$ cat config.mk
export PLATFORM = ihp-sg13g2
export DESIGN_NAME = fetch_decode_skid_reg_flat
export DESIGN_NICKNAME = d
export VERILOG_FILES = /design/src/rtl/fetch_decode_skid_reg_if.sv /design/src/rtl/fetch_decode_skid_reg.sv /design/src/flat_wrapper.sv
export SDC_FILE = /design/constraint.sdc
export NUM_CORES = 1
export LEC_CHECK = 0
export BUFFER_PORTS_ARGS = -buffer_cell sg13g2_buf_2
export CORE_ASPECT_RATIO = 1.4
export CORE_MARGIN = 17
export CORE_UTILIZATION = 57
export CTS_BUF_LIST = sg13g2_buf_4
export CTS_CLUSTER_SIZE = 5
export DETAILED_ROUTE_END_ITERATION = 10
export GPL_ROUTABILITY_DRIVEN = 1
export GPL_TIMING_DRIVEN = 0
export HOLD_SLACK_MARGIN = 0.05
export PLACE_DENSITY = 0.91
export SYNTH_ARGS = -nofsm -noshare
export SYNTH_HDL_FRONTEND = slang
export SYNTH_SLANG_ARGS = --single-unit
$ cat constraint.sdc
create_clock -name clk -period 2.3 [get_ports clk]
set_clock_uncertainty 0.15 [all_clocks]
set_input_delay 0.46 -clock clk [delete_from_list [all_inputs] [get_ports clk]]
set_output_delay 0.46 -clock clk [all_outputs]
set_load 0.01 [all_outputs]
$ cat src/rtl/fetch_decode_skid_reg_if.sv
// Handshake bundle between fetch, the IF/ID register and decode.
// The master view belongs to the surrounding pipeline, which drives the fetch
// offer and the decode ready. The slave view belongs to the IF/ID register.
interface fetch_decode_skid_reg_if #(
  parameter int INSTR_W = 32,
  parameter int ADDR_W  = 32
);

  logic               in_valid;
  logic               in_ready;
  logic [INSTR_W-1:0] in_instr;
  logic [ADDR_W-1:0]  in_pc_plus_4;
  logic               out_valid;
  logic               out_ready;
  logic [INSTR_W-1:0] out_instr;
  logic [ADDR_W-1:0]  out_pc_plus_4;

  modport master (
    output in_valid,
    output in_instr,
    output in_pc_plus_4,
    output out_ready,
    input  in_ready,
    input  out_valid,
    input  out_instr,
    input  out_pc_plus_4
  );

  modport slave (
    input  in_valid,
    input  in_instr,
    input  in_pc_plus_4,
    input  out_ready,
    output in_ready,
    output out_valid,
    output out_instr,
    output out_pc_plus_4
  );

endinterface

$ cat src/rtl/fetch_decode_skid_reg.sv
// IF/ID pipeline register with a two-entry skid buffer.
// in_ready is taken straight from a flop, so fetch never sees a combinational
// path from decode's ready. The second entry absorbs the word that was already
// in flight when decode stalled, which keeps one word per cycle flowing.
// While nothing is held, decode sees NOP_INSTR and a zero PC+4.
module fetch_decode_skid_reg #(
  parameter int                 INSTR_W   = 32,
  parameter int                 ADDR_W    = 32,
  parameter logic [INSTR_W-1:0] NOP_INSTR = INSTR_W'(32'h00000013),
  parameter int                 CNT_W     = 16
) (
  input  logic                          clk,
  input  logic                          rst_n,
  input  logic                          flush,
  fetch_decode_skid_reg_if.slave        bus,
  output logic [CNT_W-1:0]              stall_cnt
);

  typedef enum logic [1:0] {
    EMPTY = 2'd0,
    MAIN  = 2'd1,
    BOTH  = 2'd2
  } state_t;

  state_t             state_q, state_d;
  logic [INSTR_W-1:0] headInstr_q, headInstr_d;
  logic [ADDR_W-1:0]  headPc_q, headPc_d;
  logic [INSTR_W-1:0] skidInstr_q, skidInstr_d;
  logic [ADDR_W-1:0]  skidPc_q, skidPc_d;
  logic               inReady_q, inReady_d;
  logic [CNT_W-1:0]   stallCnt_q, stallCnt_d;

  logic outValid;
  logic accept;
  logic drain;

  assign outValid = (state_q != EMPTY);
  assign accept   = bus.in_valid & inReady_q;
  assign drain    = outValid & bus.out_ready;

  // Next-state, data steering and registered-ready decision; flush overrides the transition last.
  always_comb begin
    state_d     = state_q;
    headInstr_d = headInstr_q;
    headPc_d    = headPc_q;
    skidInstr_d = skidInstr_q;
    skidPc_d    = skidPc_q;

    unique case (state_q)
      EMPTY: begin
        if (accept) begin
          state_d     = MAIN;
          headInstr_d = bus.in_instr;
          headPc_d    = bus.in_pc_plus_4;
        end
      end
      MAIN: begin
        if (accept && drain) begin
          headInstr_d = bus.in_instr;
          headPc_d    = bus.in_pc_plus_4;
        end else if (accept) begin
          state_d     = BOTH;
          skidInstr_d = bus.in_instr;
          skidPc_d    = bus.in_pc_plus_4;
        end else if (drain) begin
          state_d     = EMPTY;
        end
      end
      BOTH: begin
        if (drain) begin
          state_d     = MAIN;
          headInstr_d = skidInstr_q;
          headPc_d    = skidPc_q;
        end
      end
      default: begin
        state_d = EMPTY;
      end
    endcase

    if (flush) begin
      state_d = EMPTY;
    end

    inReady_d = (state_d != BOTH);
  end

  // Saturating count of cycles where decode holds off a valid word; flush leaves it alone.
  always_comb begin
    stallCnt_d = stallCnt_q;
    if (outValid && !bus.out_ready && (stallCnt_q != {CNT_W{1'b1}})) begin
      stallCnt_d = stallCnt_q + 1'b1;
    end
  end

  // State, held entries, ready flag and stall counter; reset empties the stage immediately.
  always_ff @(posedge clk or negedge rst_n) begin
    if (!rst_n) begin
      state_q     <= EMPTY;
      headInstr_q <= NOP_INSTR;
      headPc_q    <= '0;
      skidInstr_q <= NOP_INSTR;
      skidPc_q    <= '0;
      inReady_q   <= 1'b1;
      stallCnt_q  <= '0;
    end else begin
      state_q     <= state_d;
      headInstr_q <= headInstr_d;
      headPc_q    <= headPc_d;
      skidInstr_q <= skidInstr_d;
      skidPc_q    <= skidPc_d;
      inReady_q   <= inReady_d;
      stallCnt_q  <= stallCnt_d;
    end
  end

  assign bus.in_ready      = inReady_q;
  assign bus.out_valid     = outValid;
  assign bus.out_instr     = outValid ? headInstr_q : NOP_INSTR;
  assign bus.out_pc_plus_4 = outValid ? headPc_q : '0;
  assign stall_cnt         = stallCnt_q;

endmodule
$ cat src/flat_wrapper.sv
// flat-port wrapper written by rule: the top's interface ports become plain ports
module fetch_decode_skid_reg_flat 
#(
  parameter int                 INSTR_W   = 32,
  parameter int                 ADDR_W    = 32,
  parameter logic [INSTR_W-1:0] NOP_INSTR = INSTR_W'(32'h00000013),
  parameter int                 CNT_W     = 16
)
  (clk, rst_n, flush, stall_cnt, bus_in_valid, bus_in_instr, bus_in_pc_plus_4, bus_out_ready, bus_in_ready, bus_out_valid, bus_out_instr, bus_out_pc_plus_4);
  fetch_decode_skid_reg_if #(.INSTR_W(INSTR_W), .ADDR_W(ADDR_W)) bus_i ();
  input  logic clk;
  input  logic rst_n;
  input  logic flush;
  output logic [CNT_W-1:0] stall_cnt;
  input wire logic [$bits(bus_i.in_valid)-1:0] bus_in_valid;
  input wire logic [$bits(bus_i.in_instr)-1:0] bus_in_instr;
  input wire logic [$bits(bus_i.in_pc_plus_4)-1:0] bus_in_pc_plus_4;
  input wire logic [$bits(bus_i.out_ready)-1:0] bus_out_ready;
  output wire logic [$bits(bus_i.in_ready)-1:0] bus_in_ready;
  output wire logic [$bits(bus_i.out_valid)-1:0] bus_out_valid;
  output wire logic [$bits(bus_i.out_instr)-1:0] bus_out_instr;
  output wire logic [$bits(bus_i.out_pc_plus_4)-1:0] bus_out_pc_plus_4;
  assign bus_i.in_valid = bus_in_valid;
  assign bus_i.in_instr = bus_in_instr;
  assign bus_i.in_pc_plus_4 = bus_in_pc_plus_4;
  assign bus_i.out_ready = bus_out_ready;
  assign bus_in_ready = bus_i.in_ready;
  assign bus_out_valid = bus_i.out_valid;
  assign bus_out_instr = bus_i.out_instr;
  assign bus_out_pc_plus_4 = bus_i.out_pc_plus_4;
  fetch_decode_skid_reg #(.INSTR_W(INSTR_W), .ADDR_W(ADDR_W), .NOP_INSTR(NOP_INSTR), .CNT_W(CNT_W)) u_core (.clk(clk), .rst_n(rst_n), .flush(flush), .bus(bus_i), .stall_cnt(stall_cnt));
endmodule
==> results.toml, run 1 <==
[status]
status = "finished with violations"
violations = "max-fanout violations"

[clocking]
cts_max_path_buffers = 3
postCtsSetupBuffers = 0
cts.sinks = 147
path_clk_slew_ns = 0.04
cts_tree = "done"
cts_made_buffers = 49
cts_root_buffer = "buf_4"
cts_max_level = 5
clk_latency_ns = 0.38

[timing]
rsz0062_at_grt = "no"
setup_viol = 0
fin_crit_ns = 2.16
max_freq_mhz = 464
fin_crit_sh_pct = 93.7
relSlewSlack_pct = 88.2
drv_fanout = 1
hold_slack_ns = 0.0884
setup_slack_ns = 0.144
finalMaxSlewViolations = 0
worstMarginPinSlew_ns = 0.296
hold_viol_final = 0

[synth]
yosysUniqueCellTypes = 24
synth_simple_gate_area_share_pct = 8.21
synthTopCellsByArea = "dfrbpq_1, mux2_1, and2_1"
synth.most_common_cell = "mux2_1"
synth_compound_area_share_pct = 1.73
synth_comb_area_leader = "multiplexers"
ys_warn_count = 1
synth-xor-area-share_pct = 0.714
synth_ff_type = "dfrbpq_1"
syn_area_um2 = 12200
syn_area_per_cell_um2 = 24.1
netlist_instances = 506
synthMuxAreaShare_pct = 27.8
yosys.area.top_type = "dfrbpq_1"
synthesis.nets = 575
ys_seq_area_share_pct = 59.0
synth_seq_cells = 147
synth_top_area_share_pct = 59.0
synth_top_cells_by_count = "mux2_1, dfrbpq_1, and2_1"

[placement]
dp_cells = 708
dp_hpwl_mm = 19.2
dp_slack_ns = 0.172
place.gp.congestion = 0.574
portBuffers = 149
place_area_um2 = 13900

[routing]
wire_per_inst_um = 32.0
avgViaCountPerCell = 6.13
drtIter0Drc = 202
wl_mm = 24.7
vias = 4732
drc_errors = 0
firstDrtPassIters = 4
antenna_left = 0

[die]
tap_cells = 0
dieWidth_um = 158
core_area_um2 = 20900
ioPinCount = 151
fp.dieH_um = 207
initial_core_util_pct = 58.4
floorplan.die_area_um2 = 32600
rows = 45

[critical_path]
reg2reg_slack_ns = 0.40
r2r_cells = 8
crit_arrival_ns = 1.55
r2r-start = "u_core.state_q[0]$_DFF_PN0_"
required_ns = 1.69
crit_chain = "nor2_2 > inv_1 > buf_1 > buf_4 > buf_1 > buf_4 > and2_1 > buf_2"
slowest_stage = "dfrbpq_1"
r2r-end = "u_core.headPc_q[11]$_DFFE_PN0P_"
slowest_delay_ns = 0.23
crit_path_start_kind = "flop"
critPathKind = "flop to output pin"
path_max_fanout = 8
endpoint_kind = "output pin"

[grt]
antenna_found_initial = 0
grt_max_degree = 17
overflow = 0
grt_pass1_vias = 5192
gr-usage-all-layers_pct = 10.2
grt_pass1_wl_mm = 37.6

[power_and_ir_drop]
p_leak_nw = 491
power_density_nw_per_um2 = 455
peakVddDrop_uv = 6460

[layout]
stdcell_count = 772
final_area_um2 = 14800
syn_to_final_growth_pct = 21.1
fin_util_pct = 70.7
drive_above_1_share_pct = 29.3
diodes = 0
fin_nets = 830

[min_path]
hold_start = "bus_in_instr[0]"
min_to = "u_core.skidInstr_q[0]$_DFFE_PN1P_"
whs_path_depth = 2
hold_class = "input port to flop"

[flow_run]
cap_violations = 0
worst max-delay path by stage:
stage / slack [ns] / endpoint / start
floorplan: 0.78 / u_core.skidInstr_q[13]$_DFFE_PN0P_ / bus_out_ready
global placement: -0.26 / u_core.headInstr_q[19]$_DFFE_PN0P_ / rst_n
detailed placement: 0.17 / u_core.headPc_q[9]$_DFFE_PN0P_ / bus_out_ready
CTS: 0.003 / bus_out_pc_plus_4[11] / u_core.state_q[0]$_DFF_PN0_
global route: 0.002 / bus_out_pc_plus_4[11] / u_core.state_q[0]$_DFF_PN0_
finish: 0.14 / bus_out_pc_plus_4[11] / u_core.state_q[0]$_DFF_PN0_
final cells by class:
class / instances / area, um2
repair buffers: 204 / 1790
clock inverters: 13 / 70.8
fillers: 914 / 6130
multi-input cells: 325 / 4700
plain buffers: 31 / 287
flip-flops and latches: 147 / 7200
clock buffers: 49 / 711
inverters: 3 / 16.3
routing by layer:
layer	vias up	wire (um)	share of wire (%)	GRT usage, %
Metal1	2411	-	-	-
Metal2	2240	14200	58	27.1
Metal3	81	9920	40	14.8
Metal4	0	510	2.1	0.232
Metal5	-	0	0	0
critical path, delay by kind of cell (launching register included):
kind	cells	cell delay [ns]
buf+inv	6	0.71
flops	1	0.23
simple gates	2	0.22
flip-flops by register name, summed over array words and instances, names as in the netlist:
signal and count:
u_core.skidInstr_q 32, u_core.skidPc_q 32, u_core.stall_cnt 16, u_core.headInstr_q 32, u_core.headPc_q 32, u_core.state_q 2
u_core.bus.in_ready 1
logic make-up after synthesis:
kind of cell | count (synthesis)
compound gates | 22
xor+xnor | 6
buf+inv | 34
flops | 147
mux | 187
simple gates | 110
metrics by stage:
| step | total power, mW | TNS (ns) |
|---|---|---|
| finish | 6.72 | 0 |
| global route | 6.96 | 0 |
| CTS | 6.74 | 0 |
| detailed placement | 5.29 | 0 |
| global placement | 5.20 | -32.12 |
| floorplan | 4.89 | 0 |
what timing repair did:
action                     CTS  global route
gates resized for setup      2             6
setup endpoints to repair   32            32
hold endpoints to repair     1             1
hold buffers                 1             1
power breakdown:
| group | internal (mW) | total [mW] | switching [mW] |
|---|---|---|---|
| Combinational | 0.514 | 0.866 | 0.352 |
| Clock | 0.794 | 1.45 | 0.657 |
| Sequential | 4.18 | 4.40 | 0.220 |
placed cells by master (no fill, tap or decap):
cell,Yosys,layout
mux2_1,187,187
buf_2,17,169
dfrbpq_1,147,147
and2_1,68,68
buf_1,11,59
buf_4,2,53
a21oi_1,18,18
inv_1,3,16
nor2_1,16,15
nand2b_1,5,5
nor3_1,5,5
nand4_1,5,5
nand2_1,4,4
xor2_1,4,4
a22oi_1,2,2
and4_1,2,2
xnor2_1,2,2
a21o_1,2,2
dlygate4sd3_1,0,2
nor2_2,0,1
buf_8,1,1
and3_1,1,1
nor4_2,1,1
or2_1,1,1
nand3_1,1,1
nor2b_2,1,1
No activity file was read; power rests on OpenSTA's default activity.
==> run 2: changes to the inputs <==
- ABC_AREA: default -> 1
- CORE_MARGIN: 17 -> default
- GPL_TIMING_DRIVEN: 0 -> default
- PLACE_DENSITY: 0.91 -> 0.9
==> results.toml, run 2 <==
[power_and_ir_drop]
p_leak_nw = 506
clkPwrFrac_pct = 21.1
swShare_pct = 20.8
peakVddDrop_uv = 12400
p_sw_mw = 1.43
power_density_nw_per_um2 = 450
combPwrFrac_pct = 14.3
p_int_mw = 5.47
sequentialPowerShare_pct = 64.5

[die]
tap_cells = 0
core_area_um2 = 22000
initial_core_util_pct = 58.2
floorplan.die_area_um2 = 34300
dieWidth_um = 162
ioPinCount = 151
fp.dieH_um = 212
rows = 46

[synth]
yosys.area.top_type = "dfrbpq_1"
synthTopCellsByArea = "dfrbpq_1, o21ai_1, nand2_1"
synth_ff_type = "dfrbpq_1"
synth_comb_area_leader = "simple AND/OR/NAND/NOR gates"
synth.most_common_cell = "nand2_1"
netlist_instances = 876
synth_top_cells_by_count = "nand2_1, o21ai_1, dfrbpq_1"
synth_compound_area_share_pct = 14.0
synth_seq_cells = 147
syn_area_per_cell_um2 = 14.6
synth_simple_gate_area_share_pct = 19.9
ys_warn_count = 1
synthMuxAreaShare_pct = 0
synth_top_area_share_pct = 56.4
synth-xor-area-share_pct = 0.682
yosysUniqueCellTypes = 20
synthesis.nets = 945
syn_area_um2 = 12800
ys_seq_area_share_pct = 56.4

[timing]
fin_crit_sh_pct = 91.2
tns_ns = 0
relSlewSlack_pct = 85.9
worstMarginPinSlew_ns = 0.353
setup_viol = 0
finalMaxSlewViolations = 0
drv_fanout = 1
setup_slack_ns = 0.203
max_freq_mhz = 477
rsz0062_at_grt = "no"
hold_slack_ns = 0.0895
hold_viol_final = 0
fin_crit_ns = 2.10

[clocking]
clk_latency_ns = 0.39
cts_root_buffer = "buf_4"
cts_tree = "done"
cts_max_level = 5
cts.sinks = 147
cts_max_path_buffers = 3
path_clk_slew_ns = 0.04
cts_made_buffers = 49

[grt]
overflow = 0
grt_pass1_wl_mm = 38.6
gr-usage-all-layers_pct = 9.68
antenna_found_initial = 0
grt_max_degree = 17
grt_pass1_vias = 6135

[flow_run]
cap_violations = 0

[placement]
place.gp.congestion = 0.535
portBuffers = 150
dp_slack_ns = 0.253
dp_hpwl_mm = 19.0

[routing]
firstDrtPassIters = 5
wire_per_inst_um = 21.6
drc_errors = 0
wl_mm = 24.7
avgViaCountPerCell = 5.56
antenna_left = 0
vias = 6367
drtIter0Drc = 316

[critical_path]
critPathKind = "flop to flop"
endpoint_kind = "flop"
crit_arrival_ns = 2.21
crit_path_start_kind = "flop"
required_ns = 2.42
path_max_fanout = 8

[status]
status = "finished with violations"
violations = "max-fanout violations"

[layout]
drive_above_1_share_pct = 18.5
fin_util_pct = 69.9
fin_nets = 1203
fillers = 1026
most-common-layout-cells = "nand2_1, o21ai_1, buf_2"
syn_to_final_growth_pct = 20.2
diodes = 0
mostFrequentLayoutCell = "nand2_1"

[min_path]
hold_class = "input port to flop"
[run 2: cell count changes after synthesis, moves of 4 or more]
| cell | previous run | this run |
|---|---|---|
| o21ai_1 | 0 | 163 |
| nand2b_1 | 5 | 0 |
| and2_1 | 68 | 0 |
| nand2_1 | 4 | 202 |
| nand3_1 | 1 | 17 |
| nor2b_1 | 0 | 4 |
| buf_2 | 17 | 2 |
| inv_1 | 3 | 136 |
| nor2_1 | 16 | 99 |
| a21oi_1 | 18 | 34 |
| mux2_1 | 187 | 0 |
| buf_1 | 11 | 50 |
[run 2: critical path: stages (launching register included)]
cell,delay (ns)
dfrbpq_1,0.24
nand2_2,0.09
nor3_2,0.14
nand4_1,0.21
nor3_2,0.20
nand4_1,0.24
nor3_2,0.15
nand3_1,0.11
buf_1,0.14
buf_1,0.15
nand2_1,0.06
nand2_1,0.05
nand2_1,0.04
[run 2: path summary, 6_finish.rpt]
check / from / endpoint / slack (ns) / cells past startpoint
worst max-delay path: u_core.stall_cnt[0]$_DFFE_PN0P_ / u_core.stall_cnt[2]$_DFFE_PN0P_ / 0.20 / 12
worst min-delay path: bus_in_instr[1] / u_core.skidInstr_q[1]$_DFFE_PN1P_ / 0.09 / 2
worst max register to register: u_core.stall_cnt[0]$_DFFE_PN0P_ / u_core.stall_cnt[2]$_DFFE_PN0P_ / 0.20 / 12
worst min register to register: u_core.skidInstr_q[20]$_DFFE_PN0P_ / u_core.skidInstr_q[20]$_DFFE_PN0P_ / 0.14 / 2
max in group asynchronous: rst_n / u_core.skidPc_q[28]$_DFFE_PN0P_ / 1.17 / 4
min in group asynchronous: rst_n / u_core.stall_cnt[15]$_DFFE_PN0P_ / 0.18 / 1
[run 2: repair_timing]
action | CTS | global route
hold buffers | 1 | 1
endpoints found under the hold margin | 1 | 1
resized for setup | 0 | 2
setup buffers | 0 | 0
endpoints found under the setup margin | 0 | 18
[run 2: cells by family after synthesis]
logic type / Yosys count
AO/OA/AOI/OAI: 197
flip-flops: 147
buffers and inverters: 190
AND/OR/NAND/NOR: 336
XOR/XNOR: 6
[run 2: layout make-up]
cell class                 instances  area (um2)  area share (%)
multi-input combinational        539        4420            28.8
sequential                       147        7200            46.9
clock inverter                    13        70.8           0.461
inverter                         136         740            4.82
clock buffer                      49         711            4.63
timing repair buffer             261        2210            14.4
[run 2: routing by layer]
layer | wire length, um | global-route usage, % | vias up
Metal5 | 0 | 0 | -
Metal4 | 782 | 0 | 0
Metal3 | 10200 | 14.2 | 156
Metal2 | 13800 | 25.8 | 2842
Metal1 | - | - | 3369
[run 2: power groups by stage]
stage / combinational (mW) / clock, mW / sequential, mW
2_1_floorplan: 0.584 / 0 / 4.45
3_3_place_gp: 0.933 / 0 / 4.47
3_5_place_dp: 0.980 / 0 / 4.49
4_1_cts: 0.996 / 1.47 / 4.45
5_1_grt: 1.12 / 1.58 / 4.49
6_report: 0.989 / 1.46 / 4.45
[run 2: stage by stage]
| step | power (mW) | cells | cell area [um2] |
|---|---|---|---|
| final | 6.90 | 1145 | 15400 |
| after global routing | 7.19 | 1145 | 15400 |
| after CTS | 6.92 | 1144 | 15300 |
| after detailed placement | 5.47 | 1081 | 14500 |
| after global placement | 5.40 | 1081 | 14500 |
| after floorplan | 5.03 | 876 | 12800 |
==> run 3: changes to the inputs <==
- ABC_AREA: 1 -> default
- CELL_PAD_IN_SITES_DETAIL_PLACEMENT: default -> 0
- CELL_PAD_IN_SITES_GLOBAL_PLACEMENT: default -> 1
- CORE_UTILIZATION: 57 -> 50
- PLACE_DENSITY: 0.9 -> default
- PLACE_DENSITY_LB_ADDON: default -> 0.05
==> results.toml, run 3 (same netlist as run 1, synthesis figures left out) <==
[placement]
portBuffers = 150
place.gp.congestion = 0.546
place_area_um2 = 13800
dp_hpwl_mm = 17.4
dp_slack_ns = 0.480

[power_and_ir_drop]
p_leak_nw = 677
peakVddDrop_uv = 4690
power_mw = 6.68
power_density_nw_per_um2 = 455

[critical_path]
path_depth = 6
critPathTopFamily = "buffers and inverters"
path_max_fanout = 7
crit_chain = "nor2_1 > inv_2 > buf_4 > buf_1 > and2_1 > buf_2"
crit_arrival_ns = 1.47
slowest_stage = "nor2_1"
crit_path_start_kind = "flop"
path_buf_inv = 4
critPathKind = "flop to output pin"
r2r_cells = 5
slowest_delay_ns = 0.23
reg2reg_slack_ns = 0.86
endpoint_kind = "output pin"
required_ns = 1.69

[timing]
rsz0062_at_grt = "no"
worstMarginPinSlew_ns = 0.315
fin_crit_ns = 2.08
max_freq_mhz = 481
tns_ns = 0
setup_viol = 0
fin_crit_sh_pct = 90.4
drv_fanout = 1
relSlewSlack_pct = 87.4
setup_slack_ns = 0.222
hold_viol_final = 0
finalMaxSlewViolations = 0

[clocking]
path_clk_slew_ns = 0.04
cts_tree = "done"
cts.sinks = 147
cts_made_buffers = 49
cts_root_buffer = "buf_4"
cts_max_path_buffers = 3
cts_max_level = 5
postCtsSetupBuffers = 0
clk_latency_ns = 0.39

[routing]
firstDrtPassIters = 4
antenna_left = 0
drc_errors = 0
wl_mm = 22.5
vias = 4503
wire_per_inst_um = 29.5
drtIter0Drc = 148
avgViaCountPerCell = 5.89

[grt]
gr-usage-all-layers_pct = 8.41
grt_pass1_wl_mm = 34.9
grt_max_degree = 17
grt_pass1_vias = 5030
overflow = 0
antenna_found_initial = 0

[layout]
fillers = 1168
fin_nets = 822
fin_util_pct = 61.5
syn_to_final_growth_pct = 20.3
final_area_um2 = 14700
mostFrequentLayoutCell = "mux2_1"
seqCellArea_um2 = 7200
diodes = 0
drive_above_1_share_pct = 27.2
multiInputGateArea_um2 = 4690
most-common-layout-cells = "mux2_1, buf_2, dfrbpq_1"

[die]
tap_cells = 0
core_area_um2 = 23900
initial_core_util_pct = 51.1
floorplan.die_area_um2 = 36700
dieWidth_um = 167
rows = 48
fp.dieH_um = 220
ioPinCount = 151

[min_path]
whs_path_depth = 2
hold_class = "input port to flop"

[status]
status = "finished with violations"
violations = "max-fanout violations"

[flow_run]
cap_violations = 0
run 3: cell type report:
cell class / instances / area share, %
clock buffers: 49 / 4.85
clock inverters: 13 / 0.482
inverters: 3 / 0.124
multi-input cells: 325 / 32.0
flip-flops and latches: 147 / 49.1
repair buffers: 227 / 13.5
run 3: layer usage:
layer / wire length [um] / share of wire, % / global-route usage (%) / vias up
Metal5: 0 / 0 / 0 / -
Metal2: 12100 / 54 / 21.4 / 2068
Metal1: - / - / - / 2397
Metal3: 10200 / 45 / 13.2 / 38
Metal4: 225 / 1.0 / 0 / 0
run 3: timing repair:
action / 4_1_cts / 5_1_grt
hold endpoints to repair: 1 / 2
endpoints found under the setup margin: 0 / 20
resized for setup: 0 / 1
hold buffers: 1 / 2
run 3: per-stage QoR:
stage / cells / hold WS, ns
floorplan: 506 / 0.132
global placement: 699 / 0.137
detailed placement: 699 / 0.144
CTS: 762 / 0.0613
global route: 764 / 0.0518
finish: 764 / 0.0858
run 3: final timing paths:
kind / endpoint / start
worst min register to register: u_core.skidInstr_q[0]$_DFFE_PN1P_ / u_core.skidInstr_q[0]$_DFFE_PN1P_
worst min-delay path: u_core.skidInstr_q[4]$_DFFE_PN1P_ / bus_in_instr[4]
min in group asynchronous: u_core.skidInstr_q[23]$_DFFE_PN0P_ / rst_n
worst max register to register: u_core.headPc_q[26]$_DFFE_PN0P_ / u_core.state_q[0]$_DFF_PN0_
worst max-delay path: bus_out_pc_plus_4[21] / u_core.state_q[1]$_DFF_PN0_
max in group asynchronous: u_core.headInstr_q[5]$_DFFE_PN0P_ / rst_n
run 3: worst register-to-register path, delay by kind of cell, from the launching register on:
kind          cells  stage delay (ns)
simple gates      1             0.21
mux               2             0.33
flops             1             0.22
buf+inv           2             0.41
run 3: report_power, final:
group / internal [mW] / switching (mW)
logic: 0.505 / 0.321
registers: 4.18 / 0.208
clock network: 0.794 / 0.670
